This run uses the ASAP7 PDK with modified .lib files. The gates' delay, capacitance and power values were changed, so the results differ from those of the original ASAP7. The other PDK files (.lef, .gds, wire RC) are unchanged.

==> src/rtl/mips_pkg.sv <==
// Shared MIPS core definitions: fetch FSM states, datapath width and the
// opcodes the fetch stage and the control decoder agree on.
package mips_pkg;

    localparam int INSTR_W = 32;

    localparam logic [5:0] OPC_J   = 6'b000010;
    localparam logic [5:0] OPC_JAL = 6'b000011;
    localparam logic [5:0] OPC_BEQ = 6'b000100;

    typedef enum logic [1:0] {
        BOOT,
        REQ,
        WAIT_MEM,
        HOLD
    } fetch_state_t;

endpackage

==> src/rtl/next_pc_calc.sv <==
// Combinational next-PC selection: sequential, beq target or j/jal target.
// Jump outranks a taken branch; all arithmetic wraps modulo 2^32.
module next_pc_calc
    import mips_pkg::*;
(
    input  logic [INSTR_W-1:0] pc,
    input  logic [25:0]        instrIndex,
    input  logic               jump,
    input  logic               branch,
    input  logic               aluZero,
    output logic [INSTR_W-1:0] nextPc,
    output logic [INSTR_W-1:0] pcPlus4
);

    logic [INSTR_W-1:0] branchOffset;
    logic [INSTR_W-1:0] jumpTarget;

    assign pcPlus4      = pc + 32'd4;
    // Low 16 bits of the index field double as the beq immediate.
    assign branchOffset = {{14{instrIndex[15]}}, instrIndex[15:0], 2'b00};
    assign jumpTarget   = {pcPlus4[31:28], instrIndex, 2'b00};

    always_comb begin
        nextPc = pcPlus4;
        if (jump) begin
            nextPc = jumpTarget;
        end else if (branch && aluZero) begin
            nextPc = pcPlus4 + branchOffset;
        end
    end

endmodule

==> src/rtl/instr_fetch_unit.sv <==
// Fetch stage: owns the PC, fetches over a req/ready handshake and holds the
// word for decode until it is retired with instr_ack.
module instr_fetch_unit
    import mips_pkg::*;
#(
    parameter logic [31:0] RESET_PC = 32'h0000_0000,
    parameter logic [15:0] TIMEOUT  = 16'd1024
)
(
    input  logic               clk,
    input  logic               rst_n,
    output logic               imem_req,
    output logic [INSTR_W-1:0] imem_addr,
    input  logic               imem_ready,
    input  logic [INSTR_W-1:0] imem_rdata,
    output logic               instr_valid,
    output logic [INSTR_W-1:0] instr,
    output logic [5:0]         opcode,
    output logic [INSTR_W-1:0] pc,
    output logic [INSTR_W-1:0] pc_plus4,
    input  logic               instr_ack,
    input  logic               jump,
    input  logic               branch,
    input  logic               alu_zero,
    output logic               fetch_err
);

    fetch_state_t       state;
    logic [INSTR_W-1:0] pcQ;
    logic [INSTR_W-1:0] instrQ;
    logic [15:0]        timeoutCount;
    logic               imemReqQ;
    logic               instrValidQ;
    logic               fetchErrQ;
    logic [INSTR_W-1:0] nextPc;
    logic [INSTR_W-1:0] pcPlus4;

    generate
        if (RESET_PC[1:0] != 2'b00) begin : gBadResetPc
            $error("instr_fetch_unit: RESET_PC must be word aligned");
        end
    endgenerate

    next_pc_calc uNextPc (
        .pc        (pcQ),
        .instrIndex(instrQ[25:0]),
        .jump      (jump),
        .branch    (branch),
        .aluZero   (alu_zero),
        .nextPc    (nextPc),
        .pcPlus4   (pcPlus4)
    );

    always_ff @(posedge clk or negedge rst_n) begin
        if (!rst_n) begin
            state        <= BOOT;
            pcQ          <= RESET_PC;
            instrQ       <= '0;
            timeoutCount <= '0;
            imemReqQ     <= 1'b0;
            instrValidQ  <= 1'b0;
            fetchErrQ    <= 1'b0;
        end else begin
            case (state)
                BOOT: begin
                    state    <= REQ;
                    imemReqQ <= 1'b1;
                end
                REQ: begin
                    timeoutCount <= '0;
                    if (imem_ready) begin
                        instrQ      <= imem_rdata;
                        state       <= HOLD;
                        imemReqQ    <= 1'b0;
                        instrValidQ <= 1'b1;
                    end else begin
                        state <= WAIT_MEM;
                    end
                end
                WAIT_MEM: begin
                    if (imem_ready) begin
                        instrQ      <= imem_rdata;
                        state       <= HOLD;
                        imemReqQ    <= 1'b0;
                        instrValidQ <= 1'b1;
                    end else if (timeoutCount == TIMEOUT - 16'd1) begin
                        // Saturate here: the error is sticky and the request stays up.
                        fetchErrQ <= 1'b1;
                    end else begin
                        timeoutCount <= timeoutCount + 16'd1;
                    end
                end
                HOLD: begin
                    if (instr_ack) begin
                        pcQ         <= nextPc;
                        state       <= REQ;
                        imemReqQ    <= 1'b1;
                        instrValidQ <= 1'b0;
                    end
                end
                default: begin
                    state <= BOOT;
                end
            endcase
        end
    end

    assign imem_req    = imemReqQ;
    assign imem_addr   = pcQ;
    assign instr_valid = instrValidQ;
    assign instr       = instrQ;
    assign opcode      = instrQ[31:26];
    assign pc          = pcQ;
    assign pc_plus4    = pcPlus4;
    assign fetch_err   = fetchErrQ;

endmodule

==> config.mk <==
export PLATFORM = asap7
export DESIGN_NAME = instr_fetch_unit
export DESIGN_NICKNAME = d
export VERILOG_FILES = /design/src/rtl/mips_pkg.sv /design/src/rtl/next_pc_calc.sv /design/src/rtl/instr_fetch_unit.sv
export SDC_FILE = /design/constraint.sdc
export NUM_CORES = 1
export LEC_CHECK = 0
export BUFFER_PORTS_ARGS = -buffer_cell BUFx2_ASAP7_75t_R
export CORE_MARGIN = 1.2
export CORE_UTILIZATION = 61
export CORNER = TC
export DETAILED_ROUTE_END_ITERATION = 16
export PLACE_DENSITY = 0.92
export SYNTH_ARGS = -nofsm -noshare
export SYNTH_HDL_FRONTEND = slang
export SYNTH_SLANG_ARGS = --single-unit
export TC_NLDM_LIB_FILES = /design/modified/asap7sc7p5t_AO_RVT_TT_nldm_211120.lib /design/modified/asap7sc7p5t_INVBUF_RVT_TT_nldm_220122.lib /design/modified/asap7sc7p5t_OA_RVT_TT_nldm_211120.lib /design/modified/asap7sc7p5t_SIMPLE_RVT_TT_nldm_211120.lib /design/modified/asap7sc7p5t_SEQ_RVT_TT_nldm_220123.lib
==> constraint.sdc <==
# times in ps, capacitances in fF
create_clock -name clk -period 1357 [get_ports clk]
set_clock_uncertainty 10 [all_clocks]
set_input_delay 135.7 -clock clk [delete_from_list [all_inputs] [get_ports clk]]
set_output_delay 135.7 -clock clk [all_outputs]
set_load 2 [all_outputs]
==> asap7_excerpts/config.mk <==
# Excerpt of asap7/config.mk
# The design's config.mk overrides what is set with ?=.
export DONT_USE_CELLS          = *x1p*_ASAP7* *xp*_ASAP7*
export DONT_USE_CELLS          += SDF* ICG*
export IO_PLACER_H             ?= M4
export IO_PLACER_V             ?= M5
export PLACE_DENSITY ?= 0.60
export MIN_ROUTING_LAYER       ?= M2
export MIN_CLK_ROUTING_LAYER   ?= M4
export MAX_ROUTING_LAYER       ?= M7
==> asap7_excerpts/tech.lef <==
# Excerpt of asap7/lef/asap7_tech_1x_201209.lef
LAYER M1
  TYPE ROUTING ;
  DIRECTION VERTICAL ;
  PITCH 0.036 ;
  WIDTH 0.018 ;
END M1
LAYER M2
  TYPE ROUTING ;
  DIRECTION HORIZONTAL ;
  WIDTH 0.018 ;
  PITCH 0.045 0.036 ;
END M2
LAYER M3
  TYPE ROUTING ;
  DIRECTION VERTICAL ;
  PITCH 0.036 ;
  WIDTH 0.018 ;
END M3
LAYER M4
  TYPE ROUTING ;
  DIRECTION HORIZONTAL ;
  PITCH 0.048 ;
  WIDTH 0.024 ;
END M4
LAYER M5
  TYPE ROUTING ;
  DIRECTION VERTICAL ;
  PITCH 0.048 ;
  WIDTH 0.024 ;
END M5
LAYER M6
  TYPE ROUTING ;
  DIRECTION HORIZONTAL ;
  PITCH 0.064 ;
  WIDTH 0.032 ;
END M6
LAYER M7
  TYPE ROUTING ;
  DIRECTION VERTICAL ;
  PITCH 0.064 ;
  WIDTH 0.032 ;
  TYPE ROUTING ;
  DIRECTION VERTICAL ;
END M7
# Excerpt of asap7/lef/asap7sc7p5t_28_R_1x_220121a.lef
SITE asap7sc7p5t
  CLASS CORE ;
  SIZE 0.054 BY 0.270 ;
END asap7sc7p5t
==> asap7_excerpts/setRC.tcl <==
# Excerpt of asap7/setRC.tcl
# Resistance in kohm and capacitance in fF, per um of wire. Final timing uses extracted values instead.
set_layer_rc -layer M2 -resistance 4.62311E-02 -capacitance 1.84542E-01
set_layer_rc -layer M3 -resistance 3.63251E-02 -capacitance 1.53955E-01
set_layer_rc -layer M4 -resistance 2.03083E-02 -capacitance 1.89434E-01
set_layer_rc -layer M5 -resistance 1.93005E-02 -capacitance 1.71593E-01
set_layer_rc -layer M6 -resistance 1.18619E-02 -capacitance 1.76146E-01
set_layer_rc -layer M7 -resistance 1.25311E-02 -capacitance 1.47030E-01
set_wire_rc -signal -resistance 3.23151E-02 -capacitance 1.73323E-01
set_wire_rc -clock -resistance 5.13971E-02 -capacitance 1.44549E-01
==> asap7_excerpts/modified/cells.lib <==
/* modified .lib: these are not the original PDK's values */
/* An excerpt, not the whole library; the values are the modified ones that the flow read. It holds,
   for a selection of cell families, the type with the most instances after synthesis (run 1). It
   also covers part of the worst setup path after synthesis (run 1). Delay tables are given for some
   arcs of that path, cut to the rows and columns near its slews and loads. Of an arc's conditions,
   only those that set its delay on the path are kept. The other tables are samples, cut to their
   first index points. Units and nominal conditions, the same in each file, are given once. Other
   cells, attributes and tables are omitted. */
/* /design/modified/asap7sc7p5t_AO_RVT_TT_nldm_211120.lib (modified) */
library (asap7sc7p5t_AO_RVT_TT_nldm_211120) {
  delay_model : table_lookup;
  capacitive_load_unit (1,ff);
  leakage_power_unit : "1pW";
  time_unit : "1ps";
  voltage_unit : "1V";
  nom_voltage : 0.7;
  lu_table_template (delay_template_7x7_x1) {
    variable_1 : input_net_transition;
    variable_2 : total_output_net_capacitance;
  }
  power_lut_template (power_template_7x7_x1) {
    variable_1 : input_transition_time;
    variable_2 : total_output_net_capacitance;
  }
  cell (AO21x1_ASAP7_75t_R) {
    area : 0.08748;
    leakage_power () {
      value : 240.239;
    }
    pin (Y) {
      direction : output;
      function : "(A1 * A2) + (B)";
      max_capacitance : 46.08;
      internal_power () {
        related_pin : "B";
        when : "(!A1 * !A2)";
        rise_power (power_template_7x7_x1) {
          index_1 ("5, 10");
          index_2 ("0.72, 1.44");
          values ( \
            "0.152619, 0.15874", \
            "0.146337, 0.152113" \
          );
        }
      }
    }
    pin (A1) {
      direction : input;
      capacitance : 0.600507;
    }
    pin (A2) {
      direction : input;
      capacitance : 0.615622;
    }
    pin (B) {
      direction : input;
      capacitance : 0.616396;
    }
  }
  cell (AO21x2_ASAP7_75t_R) {
    area : 0.10206;
    pin (Y) {
      direction : output;
      function : "(A1 * A2) + (B)";
      max_capacitance : 92.16;
      timing () {
        related_pin : "A1";
        timing_sense : positive_unate;
        timing_type : combinational;
        cell_fall (delay_template_7x7_x1) {
          index_1 ("5, 10, 20");
          index_2 ("1.44, 2.88");
          values ( \
            "28.1728, 32.2262", \
            "29.8024, 33.835", \
            "33.6197, 37.6479" \
          );
        }
      }
    }
    pin (A1) {
      direction : input;
      capacitance : 0.600846;
    }
    pin (A2) {
      direction : input;
      capacitance : 0.617544;
    }
    pin (B) {
      direction : input;
      capacitance : 0.618242;
    }
  }
}
/* /design/modified/asap7sc7p5t_INVBUF_RVT_TT_nldm_220122.lib (modified) */
library (asap7sc7p5t_INVBUF_RVT_TT_nldm_211120) {
  lu_table_template (delay_template_7x7_x1) {
    variable_1 : input_net_transition;
    variable_2 : total_output_net_capacitance;
  }
  cell (BUFx2_ASAP7_75t_R) {
    area : 0.0729;
    leakage_power () {
      value : 160.983;
    }
    pin (Y) {
      direction : output;
      function : "A";
      max_capacitance : 92.16;
    }
    pin (A) {
      direction : input;
      capacitance : 0.646478;
    }
  }
  cell (BUFx6f_ASAP7_75t_R) {
    area : 0.1458;
    pin (Y) {
      direction : output;
      function : "A";
      max_capacitance : 184.32;
      timing () {
        related_pin : "A";
        timing_sense : positive_unate;
        timing_type : combinational;
        cell_fall (delay_template_7x7_x1) {
          index_1 ("10, 20, 40, 80");
          index_2 ("5.76, 11.52");
          values ( \
            "16.1483, 19.1999", \
            "19.0179, 22.0698", \
            "23.9779, 27.1358", \
            "30.8718, 34.1615" \
          );
        }
      }
    }
    pin (A) {
      direction : input;
      capacitance : 1.45547;
    }
  }
  cell (INVx1_ASAP7_75t_R) {
    area : 0.04374;
    leakage_power () {
      value : 95.1554;
    }
    pin (Y) {
      direction : output;
      function : "!A";
      max_capacitance : 46.08;
      timing () {
        related_pin : "A";
        timing_sense : negative_unate;
        timing_type : combinational;
        cell_rise (delay_template_7x7_x1) {
          index_1 ("5, 10, 20");
          index_2 ("0.72, 1.44");
          values ( \
            "4.48965, 6.39681", \
            "5.65458, 7.55034", \
            "7.53558, 9.92459" \
          );
        }
      }
    }
    pin (A) {
      direction : input;
      capacitance : 0.737714;
    }
  }
}
/* /design/modified/asap7sc7p5t_OA_RVT_TT_nldm_211120.lib (modified) */
library (asap7sc7p5t_OA_RVT_TT_nldm_211120) {
  lu_table_template (delay_template_7x7_x1) {
    variable_1 : input_net_transition;
    variable_2 : total_output_net_capacitance;
  }
  cell (OA211x2_ASAP7_75t_R) {
    area : 0.11664;
    pin (Y) {
      direction : output;
      function : "(A1 * B * C) + (A2 * B * C)";
      max_capacitance : 92.16;
      timing () {
        related_pin : "B";
        timing_sense : positive_unate;
        timing_type : combinational;
        when : "(A1 * A2 * C)";
        cell_fall (delay_template_7x7_x1) {
          index_1 ("5, 10, 20");
          index_2 ("1.44, 2.88");
          values ( \
            "23.1594, 25.8054", \
            "24.3114, 26.9795", \
            "26.4896, 29.1449" \
          );
        }
      }
    }
    pin (A1) {
      direction : input;
      capacitance : 0.619877;
    }
    pin (A2) {
      direction : input;
      capacitance : 0.656473;
    }
    pin (B) {
      direction : input;
      capacitance : 0.500141;
    }
    pin (C) {
      direction : input;
      capacitance : 0.513657;
    }
  }
  cell (OA21x2_ASAP7_75t_R) {
    area : 0.10206;
    leakage_power () {
      value : 316.523;
    }
    pin (Y) {
      direction : output;
      function : "(A1 * B) + (A2 * B)";
      max_capacitance : 92.16;
    }
    pin (A1) {
      direction : input;
      capacitance : 0.704449;
    }
    pin (A2) {
      direction : input;
      capacitance : 0.742812;
    }
    pin (B) {
      direction : input;
      capacitance : 0.727271;
    }
  }
}
/* /design/modified/asap7sc7p5t_SIMPLE_RVT_TT_nldm_211120.lib (modified) */
library (asap7sc7p5t_SIMPLE_RVT_TT_nldm_211120) {
  lu_table_template (delay_template_7x7_x1) {
    variable_1 : input_net_transition;
    variable_2 : total_output_net_capacitance;
  }
  power_lut_template (power_template_7x7_x1) {
    variable_1 : input_transition_time;
    variable_2 : total_output_net_capacitance;
  }
  cell (AND3x1_ASAP7_75t_R) {
    area : 0.08748;
    leakage_power () {
      value : 146.102;
    }
    pin (Y) {
      direction : output;
      function : "(A * B * C)";
      max_capacitance : 46.08;
    }
    pin (A) {
      direction : input;
      capacitance : 0.896428;
    }
    pin (B) {
      direction : input;
      capacitance : 0.840583;
    }
    pin (C) {
      direction : input;
      capacitance : 0.839481;
    }
  }
  cell (AND3x2_ASAP7_75t_R) {
    area : 0.10206;
    pin (Y) {
      direction : output;
      function : "(A * B * C)";
      max_capacitance : 92.16;
      timing () {
        related_pin : "C";
        timing_sense : positive_unate;
        timing_type : combinational;
        cell_fall (delay_template_7x7_x1) {
          index_1 ("5, 10, 20");
          index_2 ("1.44, 2.88");
          values ( \
            "12.0396, 14.056", \
            "13.2523, 15.2659", \
            "15.7961, 17.8027" \
          );
        }
      }
    }
    pin (A) {
      direction : input;
      capacitance : 0.897496;
    }
    pin (B) {
      direction : input;
      capacitance : 0.837224;
    }
    pin (C) {
      direction : input;
      capacitance : 0.887853;
    }
  }
  cell (MAJx2_ASAP7_75t_R) {
    area : 0.13122;
    leakage_power () {
      value : 481.77;
    }
    pin (Y) {
      direction : output;
      function : "(A * B) + (A * C) + (B * C)";
      max_capacitance : 92.16;
      timing () {
        related_pin : "A";
        timing_sense : positive_unate;
        timing_type : combinational;
        cell_rise (delay_template_7x7_x1) {
          index_1 ("5, 10");
          index_2 ("1.44, 2.88, 5.76");
          values ( \
            "18.7536, 22.0814, 27.7316", \
            "20.0302, 23.3513, 29.0013" \
          );
        }
      }
    }
    pin (A) {
      direction : input;
      capacitance : 0.824713;
    }
    pin (B) {
      direction : input;
      capacitance : 1.55624;
    }
    pin (C) {
      direction : input;
      capacitance : 1.32343;
    }
  }
  cell (NAND2x1_ASAP7_75t_R) {
    area : 0.08748;
    leakage_power () {
      value : 135.941;
    }
    pin (Y) {
      direction : output;
      function : "(!A) + (!B)";
      max_capacitance : 46.08;
      timing () {
        related_pin : "A";
        timing_sense : negative_unate;
        timing_type : combinational;
        cell_rise (delay_template_7x7_x1) {
          index_1 ("5, 10, 20");
          index_2 ("0.72, 1.44");
          values ( \
            "10.0658, 12.9411", \
            "11.7297, 14.6994", \
            "15.2782, 18.1919" \
          );
        }
      }
    }
    pin (A) {
      direction : input;
      capacitance : 1.109;
    }
    pin (B) {
      direction : input;
      capacitance : 1.10917;
    }
  }
  cell (NOR2x1_ASAP7_75t_R) {
    area : 0.08748;
    leakage_power () {
      value : 183;
    }
    pin (Y) {
      direction : output;
      function : "(!A * !B)";
      max_capacitance : 46.08;
    }
    pin (A) {
      direction : input;
      capacitance : 1.17159;
    }
    pin (B) {
      direction : input;
      capacitance : 1.1901;
    }
  }
  cell (NOR3x1_ASAP7_75t_R) {
    area : 0.16038;
    pin (Y) {
      direction : output;
      function : "(!A * !B * !C)";
      max_capacitance : 46.08;
      timing () {
        related_pin : "C";
        timing_sense : negative_unate;
        timing_type : combinational;
        cell_fall (delay_template_7x7_x1) {
          index_1 ("80, 160");
          index_2 ("0.72, 1.44");
          values ( \
            "30.0549, 34.303", \
            "41.4178, 47.0237" \
          );
        }
      }
    }
    pin (A) {
      direction : input;
      capacitance : 1.53953;
    }
    pin (B) {
      direction : input;
      capacitance : 1.49551;
    }
    pin (C) {
      direction : input;
      capacitance : 1.44518;
    }
  }
  cell (OR2x2_ASAP7_75t_R) {
    area : 0.08748;
    pin (Y) {
      direction : output;
      function : "(A) + (B)";
      max_capacitance : 92.16;
      timing () {
        related_pin : "B";
        timing_sense : positive_unate;
        timing_type : combinational;
        cell_fall (delay_template_7x7_x1) {
          index_1 ("20, 40");
          index_2 ("1.44, 2.88, 5.76");
          values ( \
            "24.0431, 27.0566, 32.0719", \
            "29.2742, 32.3329, 37.3737" \
          );
        }
      }
    }
    pin (A) {
      direction : input;
      capacitance : 0.724605;
    }
    pin (B) {
      direction : input;
      capacitance : 0.744693;
    }
  }
  cell (OR3x1_ASAP7_75t_R) {
    area : 0.08748;
    leakage_power () {
      value : 130.398;
    }
    pin (Y) {
      direction : output;
      function : "(A) + (B) + (C)";
      max_capacitance : 46.08;
    }
    pin (A) {
      direction : input;
      capacitance : 0.845858;
    }
    pin (B) {
      direction : input;
      capacitance : 0.790879;
    }
    pin (C) {
      direction : input;
      capacitance : 0.791288;
    }
  }
  cell (TIEHIx1_ASAP7_75t_R) {
    area : 0.04374;
    leakage_power () {
      value : 1.70106;
    }
    pin (H) {
      direction : output;
      function : "1";
    }
  }
  cell (XNOR2x2_ASAP7_75t_R) {
    area : 0.16038;
    leakage_power () {
      value : 442.324;
    }
    pin (Y) {
      direction : output;
      function : "(A * B) + (!A * !B)";
      max_capacitance : 92.16;
      timing () {
        related_pin : "A";
        timing_sense : positive_unate;
        timing_type : combinational;
        when : "B";
        cell_rise (delay_template_7x7_x1) {
          index_1 ("5, 10, 20");
          index_2 ("1.44, 2.88");
          values ( \
            "16.3112, 19.0639", \
            "17.1712, 19.9236", \
            "18.8458, 21.589" \
          );
        }
      }
      internal_power () {
        related_pin : "B";
        when : "!A";
        rise_power (power_template_7x7_x1) {
          index_1 ("5, 10");
          index_2 ("1.44, 2.88, 5.76");
          values ( \
            "0.876547, 0.890577, 0.904363", \
            "0.86946, 0.882909, 0.89619" \
          );
        }
      }
    }
    pin (A) {
      direction : input;
      capacitance : 1.42008;
    }
    pin (B) {
      direction : input;
      capacitance : 1.37291;
    }
  }
}
/* /design/modified/asap7sc7p5t_SEQ_RVT_TT_nldm_220123.lib (modified) */
library (asap7sc7p5t_SEQ_RVT_TT_nldm_220123) {
  lu_table_template (delay_template_7x7) {
    variable_1 : input_net_transition;
    variable_2 : total_output_net_capacitance;
  }
  power_lut_template (passive_power_template_7x1) {
    variable_1 : input_transition_time;
  }
  cell (DFFASRHQNx1_ASAP7_75t_R) {
    area : 0.37908;
    leakage_power () {
      value : 326.067;
    }
    pin (QN) {
      direction : output;
      function : "IQN";
      max_capacitance : 46.08;
      timing () {
        related_pin : "CLK";
        timing_sense : non_unate;
        timing_type : rising_edge;
        cell_fall (delay_template_7x7) {
          index_1 ("5, 10");
          index_2 ("2.88, 5.76");
          values ( \
            "55.1172, 66.1291", \
            "56.5352, 67.5471" \
          );
        }
      }
    }
    pin (CLK) {
      direction : input;
      capacitance : 0.523076;
      internal_power () {
        when : "(!D * !RESETN * !SETN * !QN)";
        rise_power (passive_power_template_7x1) {
          index_1 ("5, 10");
          values ( \
            "0.349788, 0.345981" \
          );
        }
      }
    }
    pin (D) {
      direction : input;
      capacitance : 0.634697;
    }
    pin (RESETN) {
      direction : input;
      capacitance : 0.835963;
    }
    pin (SETN) {
      direction : input;
      capacitance : 1.21978;
    }
    ff (IQN,IQNN) {
      clear : "!SETN";
      clocked_on : "CLK";
      next_state : "!D";
      preset : "!RESETN";
    }
  }
}
(results with the modified .lib)
[Word-level counts from Yosys, hierarchy flattened]
Index checks and enable logic that the tools add are counted.
Word-level totals
  register bits after elaboration: 85
  latch bits: 0
  bits in writable memories: 0
  memory bits (read-only): 0
  input port bits: 39
  output and inout bits: 137
  logic and storage cells: 47
  memories kept: 0
Operators by class
  add/subtract/negate cells: 3
  $mul: 0
  divide/modulo/power cells: 0
  magnitude comparators: 0
  equality and inequality tests: 9
  shift-type cells: 0
  mux-type cells: 15
  bitwise gates (word level): 1
  reductions and logical operators: 12
Operator list (number)
  $mux W32: 2
  $add A32 B3 Y32 const B: 1
  $add A32 B32 Y32: 1
  $mux W16: 2
  $pmux W16 S2: 1
  $add A16 B1 Y16 const B: 1
  $eq A16 B10 Y1 const B: 1
  $reduce_and A3 Y1: 3
  $ne A2 B2 Y1 const B: 4
  $pmux W2 S4: 1
  $reduce_and A2 Y1: 4
  $mux W1: 5
  $eq A2 B2 Y1 const B: 2
  $mux W2: 2
  $reduce_bool A2 Y1: 2
  $pmux W1 S3: 1
  $eq A2 B1 Y1 const B: 1
  $logic_not A2 Y1: 1
  $ne A2 B1 Y1 const B: 1
  $pmux W1 S2: 1
  $reduce_or A2 Y1: 1
  $logic_and A1 B1 Y1: 1
  $not A1 Y1: 1

[Logic depth before layout (Yosys ltp)]
Gate-level depths: netlist (run 1).
  word-level depth: 4
  gate-level depth with buffers: 17
  mapped depth without buffers: 14

[By module]
Synthesis (run 1) repeated with hierarchy kept, for this count alone.
Second synthesis, totals
  cell total of the unflattened synthesis: 939
  area, all modules: 116.173 um^2
Modules (own cells, without submodules)
  instr_fetch_unit: instances 1, cells each 423, area an instance 58.932 um^2, sequential area each 32.222 um^2
  next_pc_calc: instances 1, cells each 516, area an instance 57.241 um^2, sequential area each 0.000 um^2

[Worst setup path before layout (run 1)]
No wires, ideal clock.
  kind: register to register
  start: register pcQ[2] (netlist: imem_addr[2])
  end: register pcQ[30] (netlist: imem_addr[30])
  library setup time: 6.9 ps
  arrival: 528.8 ps
  required time: 1340.1 ps
  path slack: 811.4 ps
  cell stages (with the launch flop): 17
  buffers on the path: 4
  period minus slack after synthesis: 545.6 ps
  cell sequence: DFFASRHQNx1 -> BUFx6f -> OR5x1 -> BUFx6f -> OR3x1 -> BUFx6f -> OR4x1 -> BUFx6f -> OR5x1 -> OR2x2 -> AOI21x1 -> NOR3x1 -> AO22x1 -> AND3x2 -> AO21x2 -> AO21x1 -> OA211x2
Between the ends
  word-level cells in the longest chain between the ends: 4
RTL lines
  start: declaration: RTL line instr_fetch_unit.sv:29  | logic [INSTR_W-1:0] pcQ;
  start signal: assignment: RTL line instr_fetch_unit.sv:95  | pcQ <= nextPc;
  $add A32 B3 Y32: RTL line next_pc_calc.sv:18  | assign pcPlus4 = pc + 32'd4;
  net pc_plus4[29]: RTL line instr_fetch_unit.sv:20  | output logic [INSTR_W-1:0] pc_plus4,
  $add A32 B32 Y32: RTL line next_pc_calc.sv:28  | nextPc = pcPlus4 + branchOffset;
  $mux W32: RTL line next_pc_calc.sv:27  | end else if (branch && aluZero) begin
  $mux W32: RTL line next_pc_calc.sv:25  | if (jump) begin
The timed path passes the listed nets, and every way through them passes these cells.
A chain may end at the register's enable or synchronous reset.

[Worst setup path in the final report (run 1)]
  start: register pcQ[2] (netlist: imem_addr[2])
  end: output port pc_plus4[29]
Between the ends
  word-level cells in the longest chain between the ends: 1
RTL lines (RTL line)
  $add A32 B3 Y32: next_pc_calc.sv:18
  end: declaration: instr_fetch_unit.sv:20
Every way passes these cells.

[Cells and area after synthesis (run 1), for the excerpt's cell types]
Cells by type
  INVx1: number 104, area 4.549 um^2
  BUFx2: number 85, area 6.196 um^2
  AO21x1: number 84, area 7.348 um^2
  DFFASRHQNx1: number 83, area 31.464 um^2
  AND3x1: number 60, area 5.249 um^2
  OA21x2: number 46, area 4.695 um^2
  OR3x1: number 45, area 3.937 um^2
  XNOR2x2: number 44, area 7.057 um^2
  NAND2x1: number 41, area 3.587 um^2
  NOR2x1: number 24, area 2.100 um^2
  OR2x2: number 23, area 2.012 um^2
  NOR3x1: number 18, area 2.887 um^2
  OA211x2: number 13, area 1.516 um^2
  MAJx2: number 8, area 1.050 um^2
  BUFx6f: number 6, area 0.875 um^2
  AND3x2: number 1, area 0.102 um^2
  AO21x2: number 1, area 0.102 um^2
  TIEHIx1: number 1, area 0.044 um^2
  other types (26): number 183, area 23.138 um^2
  total: number 870, area 107.907 um^2

[Worst setup path after synthesis (run 1), arc by arc]
No wires, ideal clock.
Start of the path
  kind: register to register
  launch clock arrival: 0.0 ps
Arcs
  DFFASRHQNx1: pins CLK to QN, transitions rise to fall, input slew 0.0 ps, fanout 2, output load 3.46 fF, cell delay 55.9 ps, output arrival 55.9 ps
  BUFx6f: pins A to Y, transitions fall to fall, input slew 34.3 ps, fanout 10, output load 10.67 fF, cell delay 25.2 ps, output arrival 81.1 ps
  OR5x1: pins A to Y, transitions fall to fall, input slew 14.1 ps, fanout 1, output load 1.46 fF, cell delay 37.9 ps, output arrival 119.0 ps
  BUFx6f: pins A to Y, transitions fall to fall, input slew 19.1 ps, fanout 8, output load 7.64 fF, cell delay 19.8 ps, output arrival 138.8 ps
  OR3x1: pins C to Y, transitions fall to fall, input slew 10.9 ps, fanout 1, output load 1.46 fF, cell delay 29.0 ps, output arrival 167.8 ps
  BUFx6f: pins A to Y, transitions fall to fall, input slew 15.1 ps, fanout 10, output load 9.45 fF, cell delay 19.6 ps, output arrival 187.3 ps
  OR4x1: pins C to Y, transitions fall to fall, input slew 12.5 ps, fanout 1, output load 1.46 fF, cell delay 36.7 ps, output arrival 224.0 ps
  BUFx6f: pins A to Y, transitions fall to fall, input slew 17.0 ps, fanout 7, output load 7.32 fF, cell delay 19.0 ps, output arrival 243.0 ps
  OR5x1: pins E to Y, transitions fall to fall, input slew 10.6 ps, fanout 2, output load 1.96 fF, cell delay 47.4 ps, output arrival 290.3 ps
  OR2x2: pins B to Y, transitions fall to fall, input slew 22.3 ps, fanout 1, output load 1.04 fF, cell delay 23.8 ps, output arrival 314.1 ps
  AOI21x1: pins A2 to Y, transitions fall to rise, input slew 8.9 ps, fanout 7, output load 8.17 fF, cell delay 46.7 ps, output arrival 360.9 ps
  NOR3x1: pins C to Y, transitions rise to fall, input slew 88.7 ps, fanout 2, output load 1.25 fF, cell delay 34.5 ps, output arrival 395.4 ps
  AO22x1: pins B1 to Y, transitions fall to fall, input slew 33.7 ps, fanout 1, output load 0.87 fF, cell delay 39.9 ps, output arrival 435.3 ps
  AND3x2: pins C to Y, transitions fall to fall, input slew 15.5 ps, fanout 2, output load 2.04 fF, cell delay 15.5 ps, output arrival 450.8 ps
  AO21x2: pins A1 to Y, transitions fall to fall, input slew 7.5 ps, fanout 2, output load 1.66 fF, cell delay 29.6 ps, output arrival 480.4 ps
  AO21x1: pins A1 to Y, transitions fall to fall, input slew 15.8 ps, fanout 1, output load 0.49 fF, cell delay 25.6 ps, output arrival 506.0 ps
  OA211x2: pins B to Y, transitions fall to fall, input slew 9.9 ps, fanout 1, output load 0.63 fF, cell delay 22.8 ps, output arrival 528.8 ps
At the end point
  arrival: 528.8 ps
  required time: 1340.1 ps
  path slack: 811.4 ps

(results with the modified .lib)
==> impl_metrics.yaml, run 1 <==
layout:
  area.sequential_um2: 31.46
  final_core_util_pct: 70.77
  final_common_cell: "BUFx2"
  finalNetCount: 1088
  nFillCells: 901
  stdcell_count: 1148
  n_antenna_cell: 0
  most-common-layout-cells: "BUFx2, INVx1, AO21x1, DFFASRHQNx1, TIEHIx1"
  layout-drive-gt1-share_pct: 36.03
  area_growth_pct: 12.46
  multiInputGateArea_um2: 64.56
worst_setup_path:
  critical_path_class: "reg -> out"
  path_max_fanout: 11
  r2r-end: "imem_addr[30]$_DFFE_PN0P_"
  worst_setup_path_start_kind: "flop"
  crit_path_end_kind: "primary output"
  reg2reg_from: "imem_addr[2]$_DFFE_PN0P_"
  crit_start: "imem_addr[2]$_DFFE_PN0P_"
  required_ps: 1211
  critPathArrivalTime_ps: 523
  ff2ff_path_depth: 12
  r2r_slack_ps: 733
global_routing:
  grt_pass1_wl_um: 3980
  track_usage_pct: 12.44
  grt_max_degree: 52
  grt.overflow.total: 0
  first_global_vias: 8003
detailed_routing:
  first_iter_violations: 246
  vias: 8953
  routedLengthm2_um: 816
  wl_m4_um: 379
  routed_wl_um: 2572
  drt.antenna.violating_nets: 0
  route.m3.wl_um: 1279
  vias_per_cell: 7.799
  wl_per_cell_um: 2.240
  detail_route.first_pass.iterations: 6
  drc: 0
sta:
  hold_viol: 0
  max_freq_ghz: 1.496
  worst_pin_slew_ps: 170.8
  rsz0062_at_grt: "false"
  period_share_pct: 49.27
  setup_tns_ps: 0
  finalCriticalPeriod_ps: 668.6
  setup_viol: 0
  setup_slack_ps: 688.4
  drv_slew: 0
  maxSlewHeadroom_pct: 46.62
placed_design:
  place_congestion: 0.6017
  dp_hpwl_um: 1948
  place_inst: 1132
  pre_cts_slack_ps: 743.0
  io_buffers: 169
clock_network:
  cts.path.max_buffers: 2
  cts_setup_buffers: 0
  cts_root_buffer: "BUFx4"
  htreeDepth: 3
  cts_tree: "built"
  clk_pin_slew_worst_paths_ps: 24
  cts_resized: 0
  numCtsBuffers: 9
  cts_num_sinks: 83
  insertion_delay_ps: 56
  hold_buffers: 0
floorplanning:
  pin_count: 176
  die_y_um: 15.70
  start_util_pct: 62.93
  placementRows: 48
  core_um2: 171.5
  die-area_um2: 246.5
  die_w_um: 15.70
logic_synthesis:
  ys_seq_elements: 83
  synth_cells: 870
  syn_area_um2: 107.9
  ys_types: 44
  synth-main-ff-cell: "DFFASRHQNx1"
  async_flop_share_pct: 100.0
  syn_area_per_cell_um2: 0.1240
  yosys_warnings: 1
  seq_area_frac_synth_pct: 29.16
job:
  cap_violations: 0
run_status:
  status: "finished clean"
min_path:
  hold_path_depth: 1
  hold_class: "reg -> reg"
  min_from: "imem_req$_DFFE_PN0P_"
  min_to: "imem_req$_DFFE_PN0P_"
power_and_ir_drop:
  ir_worst_vdd_mv: 2.288
  leakage_nw: 129.4
  power_density_nw_per_um2: 7353
-- worst max-delay path, stage by stage (launching register included) --
cell and delay, ps:
DFFASRHQNx1 91, OR5x1 79, OR3x1 65, OR4x1 69, OR5x1 55, OR2x2 24
AOI21x1 45, BUFx2 31
-- Yosys cell counts (3+ instances only) --
| cell | n | area share [%] |
|---|---|---|
| DFFASRHQNx1 | 83 | 29 |
| AO221x1 | 14 | 1.9 |
| AO22x1 | 7 | 0.85 |
| OR2x2 | 23 | 1.9 |
| XNOR2x2 | 44 | 6.5 |
| AND3x1 | 60 | 4.9 |
| OR5x1 | 7 | 0.76 |
| NOR3x1 | 18 | 2.7 |
| AO21x1 | 84 | 6.8 |
| AO32x1 | 6 | 0.65 |
| OR4x1 | 18 | 1.7 |
| AOI21x1 | 21 | 2.3 |
| XOR2x2 | 7 | 1.0 |
| MAJx2 | 8 | 0.97 |
| NAND3x1 | 5 | 0.74 |
| OA22x2 | 3 | 0.41 |
| OR3x1 | 45 | 3.6 |
| NOR2x1 | 24 | 1.9 |
| OAI21x1 | 23 | 2.5 |
| OA21x2 | 46 | 4.4 |
| OAI22x1 | 5 | 0.68 |
| INVx1 | 104 | 4.2 |
| OR4x2 | 4 | 0.43 |
| BUFx2 | 85 | 5.7 |
| AOI211x1 | 6 | 0.97 |
| OA31x2 | 7 | 1.4 |
| NAND2x1 | 41 | 3.3 |
| OA211x2 | 13 | 1.4 |
| AND2x2 | 29 | 2.4 |
| BUFx6f | 6 | 0.81 |
| AND4x1 | 7 | 0.66 |
-- report_power, final --
group	total (mW)	switching, mW	internal [mW]
combinational	0.652	0.312	0.340
sequential	0.188	0.0467	0.141
clock	0.0525	0.0306	0.0219
total	0.892	0.389	0.503
-- sequential cells by signal, summed over array words and instances (netlist names) --
signal and cells:
fetch_err 1, imem_req 1, instr 32, timeoutCount 16, instr_valid 1, imem_addr 30
state 2
-- layer usage --
layer / up-vias / GRT usage (%) / part of all wire (%)
M1: 3230 / - / -
M5: 0 / 3.010 / 3.7
M3: 821 / 25.67 / 50
M6: 0 / 0 / 0
M2: 4774 / 27.72 / 32
M4: 128 / 4.010 / 15
M7: - / 0 / 0
-- layout make-up --
cell class	count	area share, %
clock buffers	11	0.8771
tie cells	89	3.208
multi-input cells	588	53.20
inverters	104	3.749
repair buffers	172	10.37
flip-flops and latches	83	25.93
well taps	96	2.307
clock inverters	5	0.3604
-- logic make-up (layout without fill, tap and decap cells) --
logic type | after synthesis | in the layout | synth area share, %
AOI/OAI and AO/OA | 243 | 243 | 25.60
xor gates and xnor gates | 51 | 51 | 7.580
adders and majority gates | 10 | 10 | 1.351
buffers and inverters | 197 | 292 | 10.93
DFF | 83 | 83 | 29.16
other | 2 | 89 | 0.08107
and+or+nand+nor | 284 | 284 | 25.29
-- worst max path at each step --
stage	depth (start not counted)	end	slack, ps
finish	7	pc_plus4[29]	688
global route	7	pc_plus4[29]	678
CTS	7	pc_plus4[29]	693
detailed placement	12	imem_addr[30]$_DFFE_PN0P_	743
global placement	12	imem_addr[30]$_DFFE_PN0P_	752
floorplan	16	imem_addr[30]$_DFFE_PN0P_	811
-- stage by stage --
step                      cell area [um^2]  power (mW)  hold WS [ps]
after floorplan                      111.7      0.7508         34.65
after global placement               119.8      0.8329         36.89
after detailed placement             119.8      0.8386         36.82
after CTS                            121.3      0.8899         35.94
after global routing                 121.3      0.9169         37.45
final                                121.3      0.8923         36.04
No activity file was read; power rests on OpenSTA's default activity.
==> inputs of run 2 (changes only) <==
CORE_UTILIZATION = 57   (was 61)
PLACE_DENSITY = 0.87   (was 0.92)
clock period = 674 ps   (was 1357 ps; I/O delays follow)
(results with the modified .lib)
==> impl_metrics.yaml, run 2 (synthesis results as in run 1) <==
run_status:
  status: "finished clean"
placed_design:
  place_congestion: 0.6175
  io_buffers: 169
  pre_cts_slack_ps: 70.56
  dp_hpwl_um: 1986
clock_network:
  clk_pin_slew_worst_paths_ps: 29
  numCtsBuffers: 9
  insertion_delay_ps: 59
  htreeDepth: 3
  cts_resized: 0
  cts_root_buffer: "BUFx4"
  hold_buffers: 0
  cts.path.max_buffers: 2
  cts_num_sinks: 83
  cts_tree: "built"
  cts_setup_buffers: 0
layout:
  most-common-layout-cells: "BUFx2, INVx1, AO21x1, DFFASRHQNx1, TIEHIx1"
  final_common_cell: "BUFx2"
  area.sequential_um2: 31.46
  area_growth_pct: 13.11
  n_antenna_cell: 0
  nFillCells: 1005
  finalNetCount: 1089
  largest_reg_flops: 32
  multiInputGateArea_um2: 64.56
  layout-drive-gt1-share_pct: 36.09
detailed_routing:
  top_layer: "M5"
  wl_per_cell_um: 2.295
  first_iter_violations: 309
  detail_route.first_pass.iterations: 4
  vias_per_cell: 7.739
  drt.antenna.violating_nets: 0
  wl_m4_um: 402
  drc: 0
  vias: 8923
  routed_wl_um: 2646
  route.m3.wl_um: 1248
  routedLengthm2_um: 888
global_routing:
  first_global_vias: 8078
  grt_max_degree: 63
  track_usage_pct: 12.09
  grt_pass1_wl_um: 4084
  grt.overflow.total: 0
sta:
  setup_viol: 0
  finalCriticalPeriod_ps: 607.8
  max_freq_ghz: 1.645
  rsz0062_at_grt: "false"
  worst_pin_slew_ps: 208.8
  holdWs_ps: 10.88
  period_share_pct: 90.18
  drv_slew: 0
  hold_viol: 0
  maxSlewHeadroom_pct: 34.75
  setup_tns_ps: 0
  setup_slack_ps: 66.20
worst_setup_path:
  crit_path_end_kind: "flop"
  slowest_delay_ps: 81
  critical_path_class: "reg -> reg"
  critPathArrivalTime_ps: 657
  reg2reg_from: "imem_addr[3]$_DFFE_PN0P_"
  ff2ff_path_depth: 12
  slowest_stage: "DFFASRHQNx1"
  r2r_slack_ps: 66
  worst_setup_path_start_kind: "flop"
  r2r-end: "imem_addr[30]$_DFFE_PN0P_"
  path_max_fanout: 10
  critPathMostFrequentCell: "OR5x1"
  cp_cell_sequence: "OR5x1 > OR3x1 > OR4x1 > OR5x1 > OR2x2 > AOI21x1 > NOR3x1 > AO22x1 > AND3x2 > AO21x2 > AO21x1 > OA211x2"
  required_ps: 723
floorplanning:
  die-area_um2: 261.1
  pin_count: 176
  die_w_um: 16.16
  start_util_pct: 58.28
  die_y_um: 16.16
  placementRows: 50
  core_um2: 185.2
power_and_ir_drop:
  power_density_nw_per_um2: 14890
  total_power_mw: 1.817
  leakage_nw: 130.3
  ir_worst_vdd_mv: 4.015
min_path:
  hold_class: "in -> async"
job:
  cap_violations: 0
[run 2: changes by cell type in the layout (fill, tap and decap cells not counted)]
| cell | previous run | this run |
|---|---|---|
| INVx6 | 0 | 1 |
| BUFx10 | 0 | 1 |
| BUFx2 | 171 | 169 |
| CKINVDCx5p33 | 0 | 1 |
| INVx4 | 1 | 0 |
| BUFx6f | 0 | 1 |
| INVx3 | 2 | 1 |
| INVx5 | 2 | 3 |
[run 2: layout make-up]
class | instances | area share [%]
flip-flops and latches | 83 | 25.78
clock inverters | 6 | 0.6690
multi-input cells | 588 | 52.90
inverters | 104 | 3.727
tie cells | 89 | 3.190
repair buffers | 173 | 10.43
well taps | 100 | 2.389
clock buffers | 10 | 0.9198
[run 2: where the power goes]
group | leakage, nW | switching, mW | internal [mW]
Combinational | 111 | 0.637 | 0.688
Clock | 3.04 | 0.0674 | 0.0512
Sequential | 15.8 | 0.0903 | 0.283
[run 2: metrics by stage]
step	cell area, um^2	utilization (%)	std cells
finish	122.0	65.91	1153
global route	122.0	65.91	1153
CTS	122.0	65.91	1153
detailed placement	120.1	64.87	1137
global placement	120.1	64.87	1137
floorplan	111.7	-	957
[run 2: worst max-delay path by stage]
stage                        startpoint                   endpoint  slack [ps]  cells past startpoint
2_1_floorplan  imem_addr[2]$_DFFE_PN0P_  imem_addr[30]$_DFFE_PN0P_         128                     16
3_3_place_gp   imem_addr[3]$_DFFE_PN0P_  imem_addr[30]$_DFFE_PN0P_          83                     12
3_5_place_dp   imem_addr[3]$_DFFE_PN0P_  imem_addr[30]$_DFFE_PN0P_          71                     12
4_1_cts        imem_addr[3]$_DFFE_PN0P_  imem_addr[30]$_DFFE_PN0P_          69                     12
5_1_grt        imem_addr[3]$_DFFE_PN0P_  imem_addr[30]$_DFFE_PN0P_          53                     12
6_report       imem_addr[3]$_DFFE_PN0P_  imem_addr[30]$_DFFE_PN0P_          66                     12
[run 2: worst max-delay path: cells and delay by family, from the launching register on]
kind             cells  cell delay (ps)
AO/OA/AOI/OAI        5              165
flip-flops           1               81
AND/OR/NAND/NOR      7              346
[run 2: routing by layer]
layer | track usage, % | vias up
M6 | 0 | 0
M3 | 23.61 | 777
M7 | 0 | -
M1 | - | 3232
M4 | 4.779 | 124
M5 | 3.406 | 0
M2 | 27.36 | 4790
==> inputs of run 3 (changes only) <==
BUFFER_PORTS_ARGS = not set   (was -buffer_cell BUFx2_ASAP7_75t_R)
CORE_UTILIZATION = 65   (was 57)
DONT_BUFFER_PORTS = 1   (was not set)
PLACE_DENSITY = 0.88   (was 0.87)
(results with the modified .lib)
==> impl_metrics.yaml, run 3 (synthesis results as in run 1) <==
power_and_ir_drop:
  ir_worst_vdd_mv: 3.938
  leakage_nw: 116.4
  power_density_nw_per_um2: 15100
layout:
  final_common_cell: "INVx1"
  largest_reg_flops: 32
  area_growth_pct: 1.932
  final_core_util_pct: 67.73
  nFillCells: 879
  stdcell_count: 982
  finalNetCount: 924
  area.sequential_um2: 31.46
  n_antenna_cell: 0
  most-common-layout-cells: "INVx1, AO21x1, DFFASRHQNx1, TIEHIx1, AND3x1"
  layout-drive-gt1-share_pct: 24.21
  multiInputGateArea_um2: 64.56
job:
  cap_violations: 0
global_routing:
  track_usage_pct: 12.66
  grt.overflow.total: 0
  grt_pass1_wl_um: 3760
  first_global_vias: 7351
  grt_max_degree: 84
detailed_routing:
  detail_route.first_pass.iterations: 5
  route.m3.wl_um: 1191
  wl_per_cell_um: 2.488
  vias: 8221
  drt.antenna.violating_nets: 0
  vias_per_cell: 8.372
  wl_m4_um: 393
  top_layer: "M7"
  first_iter_violations: 311
  routedLengthm2_um: 761
  routed_wl_um: 2443
  drc: 0
placed_design:
  place_inst: 965
  place_congestion: 0.6010
  io_buffers: 0
  dp_hpwl_um: 1813
  pre_cts_slack_ps: 78.89
floorplanning:
  die_w_um: 15.28
  placementRows: 47
  die_y_um: 15.28
  start_util_pct: 66.44
  die-area_um2: 233.6
  pin_count: 176
  core_um2: 162.4
clock_network:
  htreeDepth: 3
  numCtsBuffers: 9
  cts_num_sinks: 83
  cts.path.max_buffers: 2
  clk_pin_slew_worst_paths_ps: 25
  insertion_delay_ps: 55
  cts_tree: "built"
  cts_root_buffer: "BUFx4"
worst_setup_path:
  critPathArrivalTime_ps: 645
  critPathMostFrequentCell: "OR5x1"
  cp_top_family: "simple AND/OR/NAND/NOR gates"
  slowest_stage: "DFFASRHQNx1"
  reg2reg_from: "imem_addr[3]$_DFFE_PN0P_"
  critical_path_class: "reg -> reg"
  cp_cell_sequence: "OR5x1 > OR3x1 > BUFx3 > OR4x1 > OR5x1 > OR2x2 > AOI21x1 > NOR3x1 > AO22x1 > AND3x2 > AO21x2 > AO21x1 > OA211x2"
  worst_setup_path_start_kind: "flop"
  r2r-end: "imem_addr[30]$_DFFE_PN0P_"
  path_max_fanout: 10
  crit_path_end_kind: "flop"
  required_ps: 715
  critPathBufInv: 1
  ff2ff_path_depth: 13
  r2r_slack_ps: 70
  slowest_delay_ps: 80
sta:
  maxSlewHeadroom_pct: 12.38
  setup_slack_ps: 70.08
  finalCriticalPeriod_ps: 603.9
  holdWs_ps: -0.6644
  setup_viol: 0
  setup_tns_ps: 0
  drv_slew: 0
  max_freq_ghz: 1.656
  hold_viol: 1
  worst_pin_slew_ps: 280.4
  period_share_pct: 89.60
  rsz0062_at_grt: "false"
run_status:
  failed_checks: "negative hold slack"
  status: "finished, violations left"
min_path:
  hold_class: "in -> async"
[run 3: worst reg2reg max path, stage delays in order, from the launching register on]
cell and delay [ps]:
DFFASRHQNx1 80, OR5x1 76, OR3x1 35, BUFx3 24, OR4x1 64, OR5x1 57
OR2x2 25, AOI21x1 52, NOR3x1 39, AO22x1 42, AND3x2 16, AO21x2 30
AO21x1 27, OA211x2 24
[run 3: worst max path at each step]
stage,from,to,slack (ps),depth (start not counted)
5_1_grt,imem_addr[3]$_DFFE_PN0P_,imem_addr[30]$_DFFE_PN0P_,57,13
2_1_floorplan,imem_addr[2]$_DFFE_PN0P_,imem_addr[30]$_DFFE_PN0P_,128,16
3_3_place_gp,imem_addr[3]$_DFFE_PN0P_,imem_addr[30]$_DFFE_PN0P_,84,13
3_5_place_dp,imem_addr[3]$_DFFE_PN0P_,imem_addr[30]$_DFFE_PN0P_,79,13
6_report,imem_addr[3]$_DFFE_PN0P_,imem_addr[30]$_DFFE_PN0P_,70,13
4_1_cts,imem_addr[3]$_DFFE_PN0P_,imem_addr[30]$_DFFE_PN0P_,76,13
[run 3: layout make-up]
class                           instances  area share [%]
Clock buffer                           11           1.392
Clock inverter                          5          0.4242
Tie cell                               89           3.539
Multi-Input combinational cell        588           58.70
Tap cell                               94           2.492
Inverter                              104           4.136
Sequential cell                        83           28.61
Timing Repair Buffer                    8          0.7158
[run 3: repair_timing]
item	in CTS	in global routing
hold endpoints to repair	83	0
endpoints found under the setup margin	0	0
setup buffers	0	0
hold buffers	1	0
[run 3: where the power goes]
group / total, mW / switching [mW] / internal (mW)
combinational: 1.16 / 0.605 / 0.559
clock: 0.132 / 0.0633 / 0.0686
sequential: 0.365 / 0.0815 / 0.284
[run 3: metrics by stage]
| step | area, um^2 | power [mW] |
|---|---|---|
| floorplan | 111.7 | 1.512 |
| global placement | 107.8 | 1.513 |
| detailed placement | 107.8 | 1.523 |
| CTS | 110.0 | 1.656 |
| global route | 110.0 | 1.707 |
| finish | 110.0 | 1.661 |
[run 3: per-layer routing]
layer,track usage [%],vias to the layer above
M1,-,2902
M2,27.40,4390
M3,25.73,763
M4,5.151,162
M5,3.570,2
M6,0,2
M7,0,-
